## src/rtl/h14tx_pkg.sv

```systemverilog
// Shared types and link-period constants for the HDMI 1.4 TX period scheduler.
package h14tx_pkg;

    typedef enum logic [2:0] {
        CONTROL,
        VIDEO_PREAMBLE,
        VIDEO_GUARD,
        VIDEO_DATA,
        ISLAND_PREAMBLE,
        ISLAND_GUARD_LEAD,
        ISLAND_DATA,
        ISLAND_GUARD_TRAIL
    } period_t;

    typedef enum logic [2:0] {
        ISL_IDLE,
        ISL_PRE,
        ISL_LGUARD,
        ISL_DATA,
        ISL_TGUARD
    } island_state_t;

    localparam int PreambleLen   = 8;
    localparam int GuardLen      = 2;
    localparam int PacketLen     = 32;
    localparam int MinControlLen = 12;

    function automatic period_t island_period(input island_state_t s);
        case (s)
            ISL_PRE:    return ISLAND_PREAMBLE;
            ISL_LGUARD: return ISLAND_GUARD_LEAD;
            ISL_DATA:   return ISLAND_DATA;
            ISL_TGUARD: return ISLAND_GUARD_TRAIL;
            default:    return CONTROL;
        endcase
    endfunction

endpackage

```

## src/rtl/h14tx_island_fsm.sv

```systemverilog
// Data-island sequencer: preamble, guards and up to MaxPackets packet slots per line,
// with a one-cycle pkt_ready pulse at the start of every slot.
module h14tx_island_fsm
    import h14tx_pkg::*;
#(
    parameter int BitWidth    = 11,
    parameter int IslandStart = 1284,
    parameter int MaxPackets  = 2
) (
    input  logic                clk,
    input  logic                rst,
    input  logic [BitWidth-1:0] x,
    input  logic                pkt_valid,
    output logic                pkt_ready,
    output period_t             period,
    output logic [4:0]          pkt_index,
    output logic                busy
);

    localparam logic [BitWidth-1:0] StartX = BitWidth'(IslandStart);
    localparam logic [4:0] PreLast   = 5'(PreambleLen - 1);
    localparam logic [4:0] GuardLast = 5'(GuardLen - 1);
    localparam logic [4:0] PktLast   = 5'(PacketLen - 1);
    localparam logic [2:0] SlotMax   = 3'(MaxPackets);

    island_state_t state;
    logic [4:0]    cnt;
    logic [2:0]    slots;

    // The registered state is the period of the cycle just sampled, so it is
    // presented directly as the one-cycle-latency output.
    always_ff @(posedge clk) begin
        if (rst) begin
            state     <= ISL_IDLE;
            cnt       <= '0;
            slots     <= '0;
            pkt_ready <= 1'b0;
        end else begin
            pkt_ready <= 1'b0;
            case (state)
                ISL_IDLE: begin
                    if (x == StartX && pkt_valid) begin
                        state <= ISL_PRE;
                        cnt   <= '0;
                        slots <= '0;
                    end
                end
                ISL_PRE: begin
                    if (cnt == PreLast) begin
                        state <= ISL_LGUARD;
                        cnt   <= '0;
                    end else begin
                        cnt <= cnt + 5'd1;
                    end
                end
                ISL_LGUARD: begin
                    if (cnt == GuardLast) begin
                        state     <= ISL_DATA;
                        cnt       <= '0;
                        slots     <= 3'd1;
                        pkt_ready <= 1'b1;
                    end else begin
                        cnt <= cnt + 5'd1;
                    end
                end
                ISL_DATA: begin
                    if (cnt == PktLast) begin
                        cnt <= '0;
                        if (slots < SlotMax && pkt_valid) begin
                            slots     <= slots + 3'd1;
                            pkt_ready <= 1'b1;
                        end else begin
                            state <= ISL_TGUARD;
                        end
                    end else begin
                        cnt <= cnt + 5'd1;
                    end
                end
                ISL_TGUARD: begin
                    if (cnt == GuardLast) begin
                        state <= ISL_IDLE;
                        cnt   <= '0;
                        slots <= '0;
                    end else begin
                        cnt <= cnt + 5'd1;
                    end
                end
                default: begin
                    state <= ISL_IDLE;
                    cnt   <= '0;
                    slots <= '0;
                end
            endcase
        end
    end

    always_comb begin
        period    = island_period(state);
        busy      = (state != ISL_IDLE);
        pkt_index = (state == ISL_DATA) ? cnt : '0;
    end

endmodule

```

## src/rtl/h14tx_period_scheduler.sv

```systemverilog
// HDMI 1.4 TX link-period scheduler: raster decode, video preamble/guard, syncs,
// and data-island scheduling, all with one cycle of latency from the cursor.
module h14tx_period_scheduler
    import h14tx_pkg::*;
#(
    parameter int BitWidth    = 11,
    parameter int BitHeight   = 10,
    parameter int HActive     = 1280,
    parameter int HFront      = 110,
    parameter int HSync       = 40,
    parameter int HBack       = 220,
    parameter int VActive     = 720,
    parameter int VFront      = 5,
    parameter int VSync       = 5,
    parameter int VBack       = 20,
    parameter bit HSyncPol    = 1'b1,
    parameter bit VSyncPol    = 1'b1,
    parameter int IslandStart = HActive + 4,
    parameter int MaxPackets  = 2
) (
    input  logic                 clk,
    input  logic                 rst,
    input  logic [BitWidth-1:0]  x,
    input  logic [BitHeight-1:0] y,
    input  logic                 pkt_valid,
    output logic                 pkt_ready,
    output period_t              period,
    output logic [4:0]           pkt_index,
    output logic                 hsync,
    output logic                 vsync,
    output logic                 de
);

    localparam int HTotal = HActive + HFront + HSync + HBack;
    localparam int VTotal = VActive + VFront + VSync + VBack;

    if (HTotal >= (1 << BitWidth) || VTotal >= (1 << BitHeight)) begin : g_bad_raster
        $error("raster totals do not fit the cursor widths");
    end
    if (IslandStart + MinControlLen + PacketLen * MaxPackets + MinControlLen > HTotal - 10)
    begin : g_bad_island
        $error("data island would overlap the video preamble");
    end
    if (MaxPackets < 1 || MaxPackets > 4) begin : g_bad_packets
        $error("MaxPackets must be 1..4");
    end

    localparam logic [BitWidth-1:0]  XActEnd     = BitWidth'(HActive);
    localparam logic [BitWidth-1:0]  XHsStart    = BitWidth'(HActive + HFront);
    localparam logic [BitWidth-1:0]  XHsEnd      = BitWidth'(HActive + HFront + HSync);
    localparam logic [BitWidth-1:0]  XPreStart   = BitWidth'(HTotal - 10);
    localparam logic [BitWidth-1:0]  XGuardStart = BitWidth'(HTotal - 2);
    localparam logic [BitWidth-1:0]  XLast       = BitWidth'(HTotal - 1);
    localparam logic [BitHeight-1:0] YActEnd     = BitHeight'(VActive);
    localparam logic [BitHeight-1:0] YVsStart    = BitHeight'(VActive + VFront);
    localparam logic [BitHeight-1:0] YVsEnd      = BitHeight'(VActive + VFront + VSync);
    localparam logic [BitHeight-1:0] YLast       = BitHeight'(VTotal - 1);

    logic [BitHeight-1:0] next_line;
    logic                 next_is_active;
    logic                 in_active;
    logic                 in_hs;
    logic                 in_vs;
    period_t              video_d;

    always_comb begin
        next_line      = (y == YLast) ? '0 : y + BitHeight'(1);
        next_is_active = (next_line < YActEnd);
        in_active      = (x < XActEnd) && (y < YActEnd);
        in_hs          = (x >= XHsStart) && (x < XHsEnd);
        in_vs          = (y >= YVsStart) && (y < YVsEnd);
        video_d        = CONTROL;
        if (in_active) begin
            video_d = VIDEO_DATA;
        end else if (next_is_active && x >= XPreStart && x < XGuardStart) begin
            video_d = VIDEO_PREAMBLE;
        end else if (next_is_active && x >= XGuardStart && x <= XLast) begin
            video_d = VIDEO_GUARD;
        end
    end

    period_t video_q;

    always_ff @(posedge clk) begin
        if (rst) begin
            video_q <= CONTROL;
            de      <= 1'b0;
            hsync   <= ~HSyncPol;
            vsync   <= ~VSyncPol;
        end else begin
            video_q <= video_d;
            de      <= in_active;
            hsync   <= in_hs ? HSyncPol : ~HSyncPol;
            vsync   <= in_vs ? VSyncPol : ~VSyncPol;
        end
    end

    period_t island_q;
    logic    island_busy;

    h14tx_island_fsm #(
        .BitWidth    (BitWidth),
        .IslandStart (IslandStart),
        .MaxPackets  (MaxPackets)
    ) u_island (
        .clk       (clk),
        .rst       (rst),
        .x         (x),
        .pkt_valid (pkt_valid),
        .pkt_ready (pkt_ready),
        .period    (island_q),
        .pkt_index (pkt_index),
        .busy      (island_busy)
    );

    // Islands live wholly in horizontal blanking, so they never contend with video periods.
    assign period = island_busy ? island_q : video_q;

endmodule

```

## config.mk

```make
export PLATFORM = ihp-sg13g2
export DESIGN_NAME = h14tx_period_scheduler
export DESIGN_NICKNAME = d
export VERILOG_FILES = /design/src/rtl/h14tx_pkg.sv /design/src/rtl/h14tx_island_fsm.sv /design/src/rtl/h14tx_period_scheduler.sv
export SDC_FILE = /design/constraint.sdc
export NUM_CORES = 1
export LEC_CHECK = 0
export ABC_AREA = 0
export ABC_CLOCK_PERIOD_IN_PS = 2500
export BUFFER_PORTS_ARGS = -buffer_cell sg13g2_buf_4
export CAP_MARGIN = 40
export CELL_PAD_IN_SITES_DETAIL_PLACEMENT = 2
export CELL_PAD_IN_SITES_GLOBAL_PLACEMENT = 2
export CORE_AREA = 18 18 99 102
export DETAILED_ROUTE_END_ITERATION = 10
export DIE_AREA = 0 0 117 120
export HOLD_SLACK_MARGIN = 0.15
export PLACE_DENSITY_LB_ADDON = 0.1
export SYNTH_ARGS = -nofsm -noshare
export SYNTH_HDL_FRONTEND = slang
export SYNTH_HIERARCHICAL = 1
export SYNTH_SLANG_ARGS = --single-unit
```

## constraint.sdc

```tcl
create_clock -name clk -period 2.5 [get_ports clk]
set_input_delay 0 -clock clk [delete_from_list [all_inputs] [get_ports clk]]
set_output_delay 0 -clock clk [all_outputs]
set_load 0.1 [all_outputs]
```

Yosys cells after proc, flatten, opt, wreduce, memory -nomap -nowiden
Cells that the tools add are included.

Add/subtract/negate cells: 3. Multipliers: 0. Divide/modulo/power cells: 0. Order comparisons: 12. Equal/unequal tests: 16. Shift-type cells: 0. Muxes and demuxes: 30. Bitwise operators: 1. Reduce and logical (&&, ||, !) cells: 15.

Operators by type and width (number): 11-bit >= comparator (second input constant) (3); 11-bit < comparator (second input constant) (3); 3-bit two-way mux (11); 10-bit < comparator (second input constant) (3); 3-bit case mux with 5 select lines (2); 5-bit two-way mux (5); 5-bit case mux with 4 select lines (1); 2-bit by 1-bit inequality test with 1-bit output (second input constant) (6); 3-bit case mux with 4 select lines (1); 6-bit AND reduction (2); 11-bit equality test (second input constant) (1); 11-bit less-or-equal comparator (second input constant) (1); 10-bit by 1-bit adder with 10-bit output (second input constant) (1); 10-bit equality test (second input constant) (1); 10-bit >= comparator (second input constant) (1); 10-bit two-way mux (1); 1-bit logical AND (9); 3-bit by 2-bit equality test with 1-bit output (second input constant) (2); 2-bit two-way mux (3); 5-bit by 1-bit adder with 5-bit output (second input constant) (1); 5-bit by 1-bit equality test with 1-bit output (second input constant) (1); 5-bit by 3-bit equality test with 1-bit output (second input constant) (1); 5-bit equality test (second input constant) (1); 1-bit two-way mux (5); 11 further kinds (11).

Flip-flop bits (word level): 18. Latch bits: 0. Memory bits (writable): 0. Memory bits (read-only): 0. Input bits: 24. Output and inout bits: 12. Logic and storage cells: 86. Memories: 0.

Longest topological paths before layout
Gate-level depths: netlist of the first run.

Depth after elaboration: 8. Gate-level depth with buffers: 6. Mapped depth without buffers: 5.

Hierarchy
Netlist of the first run, hierarchy kept.

By module, submodules not included: h14tx_island_fsm (instances 1, cells an instance 110, area each 1589.3 um^2, seq. area each 587.9 um^2); h14tx_period_scheduler (instances 1, cells an instance 50, area each 685.8 um^2, seq. area each 244.9 um^2).

Worst setup path before layout of the first run
Ideal clock, no wire load.

Kind: register to output. Start point: register u_island.state[1]. End point: output pkt_index[4]. Data arrival time: 1.321 ns. Data required time: 2.500 ns. Path slack: 1.179 ns. Cell stages (with the launch flop): 4. Buffers on the path: 1. Cells stage by stage: dfrbpq_1 > buf_8 > nand2b_1 > nor3_1.

Word-level cells in the longest chain between the ends: 2.

RTL lines: start: declaration (RTL line h14tx_island_fsm.sv:26) `island_state_t state;`; start signal: assignment (RTL line h14tx_island_fsm.sv:34) `state <= ISL_IDLE;`; start signal: assignment (RTL line h14tx_island_fsm.sv:43) `state <= ISL_PRE;`; start signal: assignment (RTL line h14tx_island_fsm.sv:50) `state <= ISL_LGUARD;`; 3-bit by 2-bit equality test with 1-bit output (RTL line h14tx_island_fsm.sv:100) `pkt_index = (state == ISL_DATA) ? cnt : '0;`; 5-bit two-way mux (RTL line h14tx_island_fsm.sv:100); end: declaration (RTL line h14tx_period_scheduler.sv:28) `output logic [4:0] pkt_index,`.

No other way between the ends.

Worst setup path in the final report of the first run
Start point: input x[9]. End point: register video_q[0].

Word-level cells in the longest chain between the ends: 5. Elaborated cells between the ends (all ways): 8. Those cells by class: 3 x order compare; 2 x mux; 3 x reduce/logical.

RTL lines: start: declaration (RTL line h14tx_period_scheduler.sv:23) `input logic [BitWidth-1:0] x,`; 11-bit >= comparator (RTL line h14tx_period_scheduler.sv:75) `end else if (next_is_active && x >= XPreStart && x < XGuardStart) begin`; 1-bit logical AND (2 in series) (RTL line h14tx_period_scheduler.sv:75); 2-bit two-way mux (RTL line h14tx_period_scheduler.sv:75); 2-bit two-way mux * (RTL line h14tx_period_scheduler.sv:73) `if (in_active) begin`; end signal: assignment (RTL line h14tx_period_scheduler.sv:91) `video_q <= video_d;`; end: declaration (RTL line h14tx_period_scheduler.sv:82) `period_t video_q;`.

Every way passes the cells marked *; elsewhere a longest branch is shown, timed or not. A chain may end at the register's enable or synchronous reset.

==> qor.yml, run 1 <==
status: "completed"
dr_total_vias: 1351
crit_cells: 8
grtUsageTotal_pct: 6.26
wl_metal4_um: 196
cts_resized: 0
drv_slew: 0
cts.sinks: 17
avgSynthCellArea_um2: 14.2
setup_viol_count_final: 0
reg2reg_from: "u_island/state[0]"
drt_iter0_drc: 42
ir_worst_vdd_v: 0.00165
cp_cell_sequence: "dlygate4sd3_1 -> buf_4 -> or2_1 -> a221oi_1 -> dlygate4sd3_1 -> o21ai_1 -> o21ai_1 -> dlygate4sd3_1"
dieHeight_um: 120
final.setup_skew_ps: 0.900
critPathTopFamily: "buffers and inverters"
final-hold-violation-count: 0
place_congestion: 0.542
multi_input_area_um2: 1310
drive_above_1_share_pct: 21.4
ys_warn_count: 4
syn2layout_area_growth_pct: 40.7
reg2reg_depth: 6
yosysTopAreaCell: "dfrbpq_1"
port_buffers: 35
cts_inserted_buffers: 5
cts_max_level: 2
cp_num_buf_inv: 4
hpwl_um: 4710
critPathCaptureType: "register"
rsz0062_at_grt: "false"
post-route-drc-count: 0
worst_pin_slew_ps: 252
whs_path_depth: 5
synthDominantCellAreaShare_pct: 36.6
antenna_left: 0
drv_fanout: 0
clock_path_buffers: 2
path_common_cell: "dlygate4sd3_1"
maxCapViolCount: 0
core_area_um2: 6400
ys_ff_latch: 17
synth-seq-area-share_pct: 36.6
drt_first_pass_iters: 4
tns_ps: 0
wl_metal3_um: 2300
relSlewSlack_pct: 89.9
fillCellCount: 432
io_pins: 36
synth.distinct_cells: 31
cp.arrival_ps: 1590
crit_path_start_kind: "input port"
critPathLaunch: "x[9]"
min_from: "x[7]"
holdWs_ps: 240
wl_per_cell_um: 25.5
die-area_um2: 14000
final.min_clock_period_ps: 1520
grt_pass1_vias: 1460
finalCritPeriodShare_pct: 60.7
cts_setup_buffers: 0
critPathKind: "in2reg"
chipWidth_um: 117
viasPerCell: 5.77
routed_wirelength_um: 5960
overflow: 0
num_antenna_cells: 0
path_max_fanout: 4
max_clock_freq_mhz: 659
cts_tree: "done"
metal2_length_um: 3460
root_buffer: "buf_4"
grt_max_degree: 9
syn_area_um2: 2280
antenna_found_initial: 0
cp.required_ps: 2570
clk_pin_slew_ps: 40
crit_slowest_cell: "dlygate4sd3_1"
cpPeakStageDelay_ps: 400
initial_core_util_pct: 35.5
seqCellArea_um2: 833
clk_latency_ps: 190
nWellTaps: 0
grt_pass1_wl_um: 9810
power_leakage_nw: 213
cellPowerDensity_nw_per_um2: 205
hp-class: "in2reg"
synth.area.top_cells: "dfrbpq_1, a21oi_1, nor2_1"
synthCells: 160
nets: 257
rows: 21
-- kinds of logic (layout without fill, tap and decap cells) --
group	after synthesis	count (layout)	share of synthesized area, %
AOI/OAI and AO/OA	36	36	16.7
xor gates and xnor gates	1	1	0.638
buffers and inverters	15	74	5.34
DFF	17	17	36.6
muxes	5	5	4.07
other	2	17	0.638
and+or+nand+nor	84	84	36.0
-- layout make-up --
class / count / share of cell area (%)
inverters: 11 / 1.87
multi-input cells: 126 / 40.8
tie cells: 17 / 3.85
repair buffers: 55 / 24.7
clock buffers: 5 / 2.27
flip-flops and latches: 17 / 26.0
clock inverters: 3 / 0.510
-- cells in the final DEF, fill, tap and decap left out, types with 10 or more instances in the layout --
cell type,instances
tiehi,17
a21oi_1,14
dfrbpq_1,17
buf_4,40
inv_1,14
nand2_1,11
nand2b_1,10
dlygate4sd3_1,15
nor2_1,15
-- metrics by stage --
stage | worst slack [ps] | area [um^2] | utilization, % | cells | total power [mW]
floorplan | 1180 | 2380 | - | 175 | 0.458
global placement | 1170 | 2870 | 44.8 | 211 | 0.498
detailed placement | 1130 | 2870 | 44.8 | 211 | 0.502
CTS | 1010 | 3200 | 50.0 | 234 | 0.661
global route | 938 | 3200 | 50.0 | 234 | 0.688
finish | 982 | 3200 | 50.0 | 234 | 0.655
-- worst min-delay path: stages --
cell,delay (ps)
buf_4,70
nor4_1,50
a21oi_2,120
nor4_1,70
a21o_1,70
-- flip-flops by register name, indices dropped and copies added (netlist names) --
name	cells
u_island/cnt	5
vsync	1
de	1
u_island/slots	3
video_q	2
u_island/pkt_ready	1
hsync	1
u_island/state	3
-- cell usage after synthesis --
library cell  number
dfrbpq_1          17
nor2_1            15
a21oi_1           14
inv_1             11
nand2_1           11
nand2b_1          10
and2_1             8
nand3_1            8
o21ai_1            8
nor4_1             7
a21o_1             6
nor3_1             5
a221oi_1           4
and3_1             4
mux2_1             4
a22oi_1            3
nor2b_1            3
nor4_2             3
or2_1              3
buf_1              2
buf_8              2
nand2b_2           2
tiehi              2
a21oi_2            1
and4_2             1
mux2_2             1
nand4_1            1
nor3_2             1
or3_2              1
or4_1              1
xnor2_1            1
-- what timing repair did --
item	in CTS	in global routing
hold buffers	15	0
setup endpoints to repair	0	0
hold endpoints to repair	11	0
-- path summary, 6_finish.rpt --
| path | endpoint | slack [ps] |
|---|---|---|
| max reg2reg | u_island/cnt[4] | 1120 |
| min | u_island/state[2] | 240 |
| max | video_q[0] | 980 |
| min reg2reg | u_island/slots[2] | 280 |
-- report_power, final --
part           internal, mW  switching [mW]  total (mW)
Clock                0.0770          0.0660       0.143
Combinational        0.0610          0.0694       0.130
Sequential            0.377         0.00456       0.382
-- metal layers --
layer | share of wire (%) | track usage, % | vias up
Metal1 | - | - | 713
Metal2 | 58 | 17.9 | 611
Metal3 | 39 | 8.20 | 27
Metal4 | 3.3 | 0.419 | 0
Metal5 | 0 | 0 | -
Note: power is estimated with default switching activity, not from simulation.
==> inputs of run 2 (changes only) <==
--- a/config.mk
+++ b/config.mk
@@ -6,14 +6,14 @@
 export NUM_CORES = 1
 export LEC_CHECK = 0
 export ABC_AREA = 0
-export ABC_CLOCK_PERIOD_IN_PS = 2500
+export ABC_CLOCK_PERIOD_IN_PS = 1200
 export BUFFER_PORTS_ARGS = -buffer_cell sg13g2_buf_4
 export CAP_MARGIN = 40
 export CELL_PAD_IN_SITES_DETAIL_PLACEMENT = 2
 export CELL_PAD_IN_SITES_GLOBAL_PLACEMENT = 2
-export CORE_AREA = 18 18 99 102
+export CORE_AREA = 18 18 107 110
 export DETAILED_ROUTE_END_ITERATION = 10
-export DIE_AREA = 0 0 117 120
+export DIE_AREA = 0 0 125 128
 export HOLD_SLACK_MARGIN = 0.15
 export PLACE_DENSITY_LB_ADDON = 0.1
 export SYNTH_ARGS = -nofsm -noshare
==> constraint.sdc (replaced) <==
create_clock -name clk -period 1.2 [get_ports clk]
set_input_delay 0 -clock clk [delete_from_list [all_inputs] [get_ports clk]]
set_output_delay 0 -clock clk [all_outputs]
set_load 0.1 [all_outputs]
==> run 2 against run 1 <==
Against the previous run: the flow now finishes with violations (setup timing); critical endpoint is now u_island/slots[1]; core utilization fell by 7.5 points; sequential share of layout area fell by 1.4 points; die area rose by 14%; largest cell class unchanged; setup slack got worse by 1000 ps; non-clock buffer count rose by 21; global-route usage fell by 0.56 points; clock-buffer cell count did not move; via count rose by 5.6%; power rose by 110%.
==> qor.yml, run 2 (same netlist as run 1, synthesis figures left out) <==
final.setup_skew_ps: 2.16  # +1.26 ps
relSlewSlack_pct: 89.7  # -0.28 points
violations: "setup timing"
finalNonFillerCells: 255  # +9.0%
reg2reg_depth: 6  # unchanged
cts_tree: "done"
dieHeight_um: 128  # +6.7%
drt_first_pass_iters: 4  # unchanged
power_frac_comb_pct: 21.4  # +1.5 points
finalCritPeriodShare_pct: 102
overflow: 0  # unchanged
power_leakage_nw: 302  # +42%
nWellTaps: 0  # unchanged
max_clock_freq_mhz: 818
rsz0062_at_grt: "true"
syn2layout_area_growth_pct: 49.6
regMostFlops: "u_island/cnt"
finish.utilization_pct: 42.5  # -7.5 points
metal2_length_um: 3990  # +15%
clock_path_buffers: 2  # unchanged
largest_register_ffs: 5  # unchanged
root_buffer: "buf_4"
status: "complete, but fails checks"
final-hold-violation-count: 0  # unchanged
port_buffers: 35  # unchanged
viasPerCell: 5.60  # -3.1%
wl_metal3_um: 2600  # +13%
holdWs_ps: 167  # -73.0 ps
pwr-share-clk_pct: 22.1  # +0.3 points
final_cell_mix: "buf_4, buf_1, tiehi"
die-area_um2: 16000  # +14%
ir_worst_vdd_v: 0.00247  # +50%
critPathLaunch: "u_island/cnt[3]"
critPathKind: "reg2reg"
grt_pass1_wl_um: 10100  # +2.9%
grtUsageTotal_pct: 5.70  # -0.56 points
final.min_clock_period_ps: 1220
initial_core_util_pct: 28.4  # -7.1 points
wl_metal4_um: 77  # -61%
antenna_found_initial: 0  # unchanged
worst_slack_ps: -23.1  # -1000 ps
path_max_fanout: 5  # +1
rows: 24  # +14%
dr_total_vias: 1427  # +5.6%
crit_path_end: "u_island/slots[1]"
cts.sinks: 17  # unchanged
clk_pin_slew_ps: 40  # about the same
cts_max_level: 2  # unchanged
setup_viol_count_final: 2  # +2
crit_path_start_kind: "register"
num_antenna_cells: 0  # unchanged
place_inst: 225  # +6.6%
core_area_um2: 8010  # +25%
post-route-drc-count: 0  # unchanged
cp.required_ps: 1240  # -1330 ps
reg2reg_from: "u_island/cnt[3]"
maxCapViolCount: 0  # unchanged
worst_pin_slew_ps: 259  # +6.90 ps
p_int_mw: 1.09  # +110%
hp-class: "in2reg"
p_sw_share_pct: 22.5  # +1.1 points
place_congestion: 0.527  # -2.6%
routed_wirelength_um: 6670  # +12%
drv_fanout: 0  # unchanged
clk_latency_ps: 190  # about the same
final_common_cell: "buf_4"
wl_per_cell_um: 26.1  # +2.7%
grt_pass1_vias: 1508  # +3.3%
critPathCaptureType: "register"
nets: 278  # +8.2%
drive_above_1_share_pct: 24.3  # +2.9 points
cp.arrival_ps: 1270  # -320 ps
antenna_left: 0  # unchanged
dpl_cell_area_um2: 2980  # +3.9%
cellPowerDensity_nw_per_um2: 412  # +100%
p_seq_share_pct: 56.6  # -1.6 points
hpwl_um: 5220  # +11%
switchingPower_mw: 0.315  # +120%
drv_slew: 0  # unchanged
io_pins: 36  # unchanged
cts_inserted_buffers: 5  # unchanged
regToRegSetupSlack_ps: -20  # -1140 ps
reg_top3: "u_island/cnt (5), u_island/slots (3), u_island/state (3)"
stdcell_area_um2: 3400  # +6.3%
tns_ps: -45.7  # -45.7 ps
reg2reg_to: "u_island/slots[1]"
grt_max_degree: 9  # unchanged
drt_iter0_drc: 98  # +130%
chipWidth_um: 125  # +6.8%
-- run 2: power by group through the flow --
stage / Combinational, mW / Clock, mW / Sequential (mW)
floorplan: 0.145 / 0 / 0.809
global placement: 0.255 / 0 / 0.802
detailed placement: 0.261 / 0 / 0.802
CTS: 0.286 / 0.324 / 0.793
global route: 0.327 / 0.352 / 0.794
finish: 0.299 / 0.309 / 0.793
-- run 2: what timing repair did --
item | 4_1_cts | 5_1_grt
setup buffers | 1 | 7
endpoints found under the setup margin | 5 | 16
pin swaps | 0 | 7
gates resized for setup | 1 | 10
hold buffers | 14 | 1
endpoints found under the hold margin | 16 | 2
-- run 2: worst max-delay path, cell delays in order, from the launching register on --
cell,delay (ps)
dfrbpq_2,210
nor4_2,200
and3_1,200
nor3_2,90
buf_1,80
or3_2,170
a221oi_1,140
-- run 2: cell type report --
class | instances | area (um^2)
flip-flops and latches | 17 | 836
clock buffers | 5 | 72.6
inverters | 11 | 59.9
tie cells | 17 | 123
fillers | 554 | 4610
repair buffers | 76 | 949
multi-input cells | 126 | 1350
clock inverters | 3 | 16.3
-- run 2: per-stage QoR --
stage | worst slack [ps] | power, mW
2_1_floorplan | 85.5 | 0.954
3_3_place_gp | 71.1 | 1.06
3_5_place_dp | 48.2 | 1.06
4_1_cts | 7.94 | 1.40
5_1_grt | -70.8 | 1.47
6_report | -23.1 | 1.40
-- run 2: worst min path at each step --
| stage | start | end | depth (start not counted) |
|---|---|---|---|
| floorplan | y[5] | vsync | 1 |
| global placement | y[5] | vsync | 2 |
| detailed placement | y[5] | vsync | 2 |
| CTS | x[5] | video_q[0] | 6 |
| global route | x[9] | video_q[0] | 6 |
| finish | y[4] | de | 4 |
-- run 2: metal layers --
metal	global-route usage, %	vias up	share of wire (%)
Metal4	0.183	0	1.2
Metal3	7.71	23	39
Metal5	0	-	0
Metal1	-	752	-
Metal2	16.2	652	60
==> inputs of run 3 (changes only) <==
--- a/config.mk
+++ b/config.mk
@@ -11,9 +11,10 @@
 export CAP_MARGIN = 40
 export CELL_PAD_IN_SITES_DETAIL_PLACEMENT = 2
 export CELL_PAD_IN_SITES_GLOBAL_PLACEMENT = 2
-export CORE_AREA = 18 18 107 110
+export CORE_AREA = 18 18 105 108
+export CTS_BUF_LIST = sg13g2_buf_4 sg13g2_buf_8
 export DETAILED_ROUTE_END_ITERATION = 10
-export DIE_AREA = 0 0 125 128
+export DIE_AREA = 0 0 123 126
 export HOLD_SLACK_MARGIN = 0.15
 export PLACE_DENSITY_LB_ADDON = 0.1
 export SYNTH_ARGS = -nofsm -noshare
==> run 3 against run 2 <==
Against the previous run: the run now ends clean; largest power group unchanged; non-clock buffer count down 1; critical endpoint is now u_island/slots[0]; final cell count down 0.39%; sequential cell count unchanged; die area down 3.1%; wire length up 1.6%; sequential share of layout area up 0.093 points; setup slack better by 67 ps; critical path depth down 1; power down 0.12%; clock skew about the same.
==> qor.yml, run 3 (same netlist as run 1, synthesis figures left out) <==
status: "completed"
cp_cell_sequence: "nor4_2 -> and3_1 -> nor3_2 -> nor4_2 -> mux2_1"
seqCellArea_um2: 838  # +0.22%
final_cell_mix: "buf_4, buf_1, tiehi"
path_max_fanout: 5  # unchanged
drive_above_1_share_pct: 25.2  # +0.88 points
cts_max_level: 2  # unchanged
final_common_cell: "buf_4"
pre_cts_ws_ps: -5.84  # -54.0 ps
clk_latency_ps: 190  # about the same
grt_pass1_vias: 1516  # +0.53%
clock_path_buffers: 2  # unchanged
rsz0062_at_grt: "true"
num_antenna_cells: 0  # unchanged
port_buffers: 35  # unchanged
path_common_cell: "nor4_2"
drv_slew: 0  # unchanged
post-route-drc-count: 0  # unchanged
hpwl_um: 5310  # +1.8%
antenna_found_initial: 0  # unchanged
rows: 23  # -4.2%
chipWidth_um: 123  # -1.6%
maxCapViolCount: 0  # unchanged
finalNonFillerCells: 254  # -0.39%
cts_inserted_buffers: 5  # unchanged
regToRegSetupSlack_ps: 40  # +70 ps
viasPerCell: 5.66  # +1.2%
critPathCaptureType: "register"
clk_pin_slew_ps: 40  # about the same
final.setup_skew_ps: 1.82  # -0.333 ps
max_clock_freq_mhz: 865  # +5.8%
core_area_um2: 7510  # -6.2%
cellPowerDensity_nw_per_um2: 412  # about the same
reg2reg_from: "u_island/cnt[3]"
cts.sinks: 17  # unchanged
routed_wirelength_um: 6770  # +1.6%
drt_first_pass_iters: 4  # unchanged
power_leakage_nw: 270  # -11%
grt_max_degree: 9  # unchanged
critPathKind: "reg2reg"
cp_num_buf_inv: 0  # -1
initial_core_util_pct: 30.3  # +1.9 points
overflow: 0  # unchanged
reg_top3: "u_island/cnt (5), u_island/slots (3), u_island/state (3)"
wl_per_cell_um: 26.7  # +2.0%
io_pins: 36  # unchanged
fillCellCount: 525  # -5.2%
critPathTopFamily: "simple AND/OR/NAND/NOR gates"
antenna_left: 0  # unchanged
drt_iter0_drc: 48  # -51%
min_from: "y[6]"
hp-class: "in2reg"
nets: 277  # -0.36%
dieHeight_um: 126  # -1.6%
reg2reg_depth: 5  # -1
relSlewSlack_pct: 87.8  # -1.9 points
dr_total_vias: 1438  # +0.77%
grtUsageTotal_pct: 5.99  # +0.29 points
regMostFlops: "u_island/cnt"
worst_pin_slew_ps: 307  # +47.4 ps
final.min_clock_period_ps: 1160  # -66.6 ps
whs_path_depth: 4  # unchanged
finalCritPeriodShare_pct: 96.4  # -5.5 points
crit_path_start_kind: "register"
critPathLaunch: "u_island/cnt[3]"
final-hold-violation-count: 0  # unchanged
syn2layout_area_growth_pct: 49.4
ir_worst_vdd_v: 0.00255  # +3.3%
hold-path-endpoint: "de"
crit_slowest_cell: "dfrbpq_2"
cp.required_ps: 1270  # +30 ps
cpPeakStageDelay_ps: 210  # about the same
worst_slack_ps: 43.5  # +66.6 ps
die-area_um2: 15500  # -3.1%
multi_input_area_um2: 1350  # +0.14%
nWellTaps: 0  # unchanged
cp.arrival_ps: 1230  # -40 ps
setup_viol_count_final: 0  # -2
place_inst: 224  # -0.44%
finalPower_mw: 1.40  # -0.12%
reg2reg_to: "u_island/slots[0]"
root_buffer: "buf_4"
grt_pass1_wl_um: 10400  # +2.9%
largest_register_ffs: 5  # unchanged
tns_ps: 0  # +45.7 ps
drv_fanout: 0  # unchanged
place_congestion: 0.540  # +2.4%
cts_tree: "done"
## run 3: worst max path at each step
stage,slack [ps],depth (start not counted),endpoint
after floorplan,90,5,u_island/state[0]
after global placement,60,5,u_island/slots[0]
after detailed placement,-6,5,u_island/slots[0]
after CTS,3,7,u_island/state[0]
after global routing,-40,5,u_island/slots[1]
final,40,5,u_island/slots[0]
## run 3: worst min-delay path: cells and delay by family
family,cells,cell delay [ps]
buffers and inverters,2,100
AND/OR/NAND/NOR,1,70
AO/OA/AOI/OAI,1,120
## run 3: per-layer routing
metal   global-route usage, %  wire length, um
Metal2                   17.2             4160
Metal3                   8.07             2520
Metal4                      0               88
Metal5                      0                0
## run 3: where the power goes
part           switching [mW]  internal [mW]
Clock                   0.143          0.160
Sequential            0.00667          0.786
Combinational           0.162          0.142
Total                   0.312           1.09
## run 3: final cells by class
cell class / instances / share of cell area (%)
Inverter: 11 / 1.76
Multi-Input combinational cell: 126 / 39.7
Timing Repair Buffer: 75 / 27.7
Tie cell: 17 / 3.63
Clock inverter: 3 / 0.481
Clock buffer: 5 / 2.14
Sequential cell: 17 / 24.7
## run 3: per-stage QoR
stage          hold WS, ps  cell area (um^2)  util, %
5_1_grt                189              3400     45.2
3_5_place_dp           158              2970     39.5
3_3_place_gp           150              2970     39.5
6_report               163              3400     45.2
4_1_cts                159              3310     44.1
2_1_floorplan         60.3              2390        -
## run 3: timing repair
| item | CTS | global route |
|---|---|---|
| pin swaps | 0 | 9 |
| hold endpoints to repair | 6 | 1 |
| setup buffers | 1 | 7 |
| endpoints found under the setup margin | 5 | 15 |
| hold buffers | 14 | 1 |
| resized for setup | 2 | 11 |
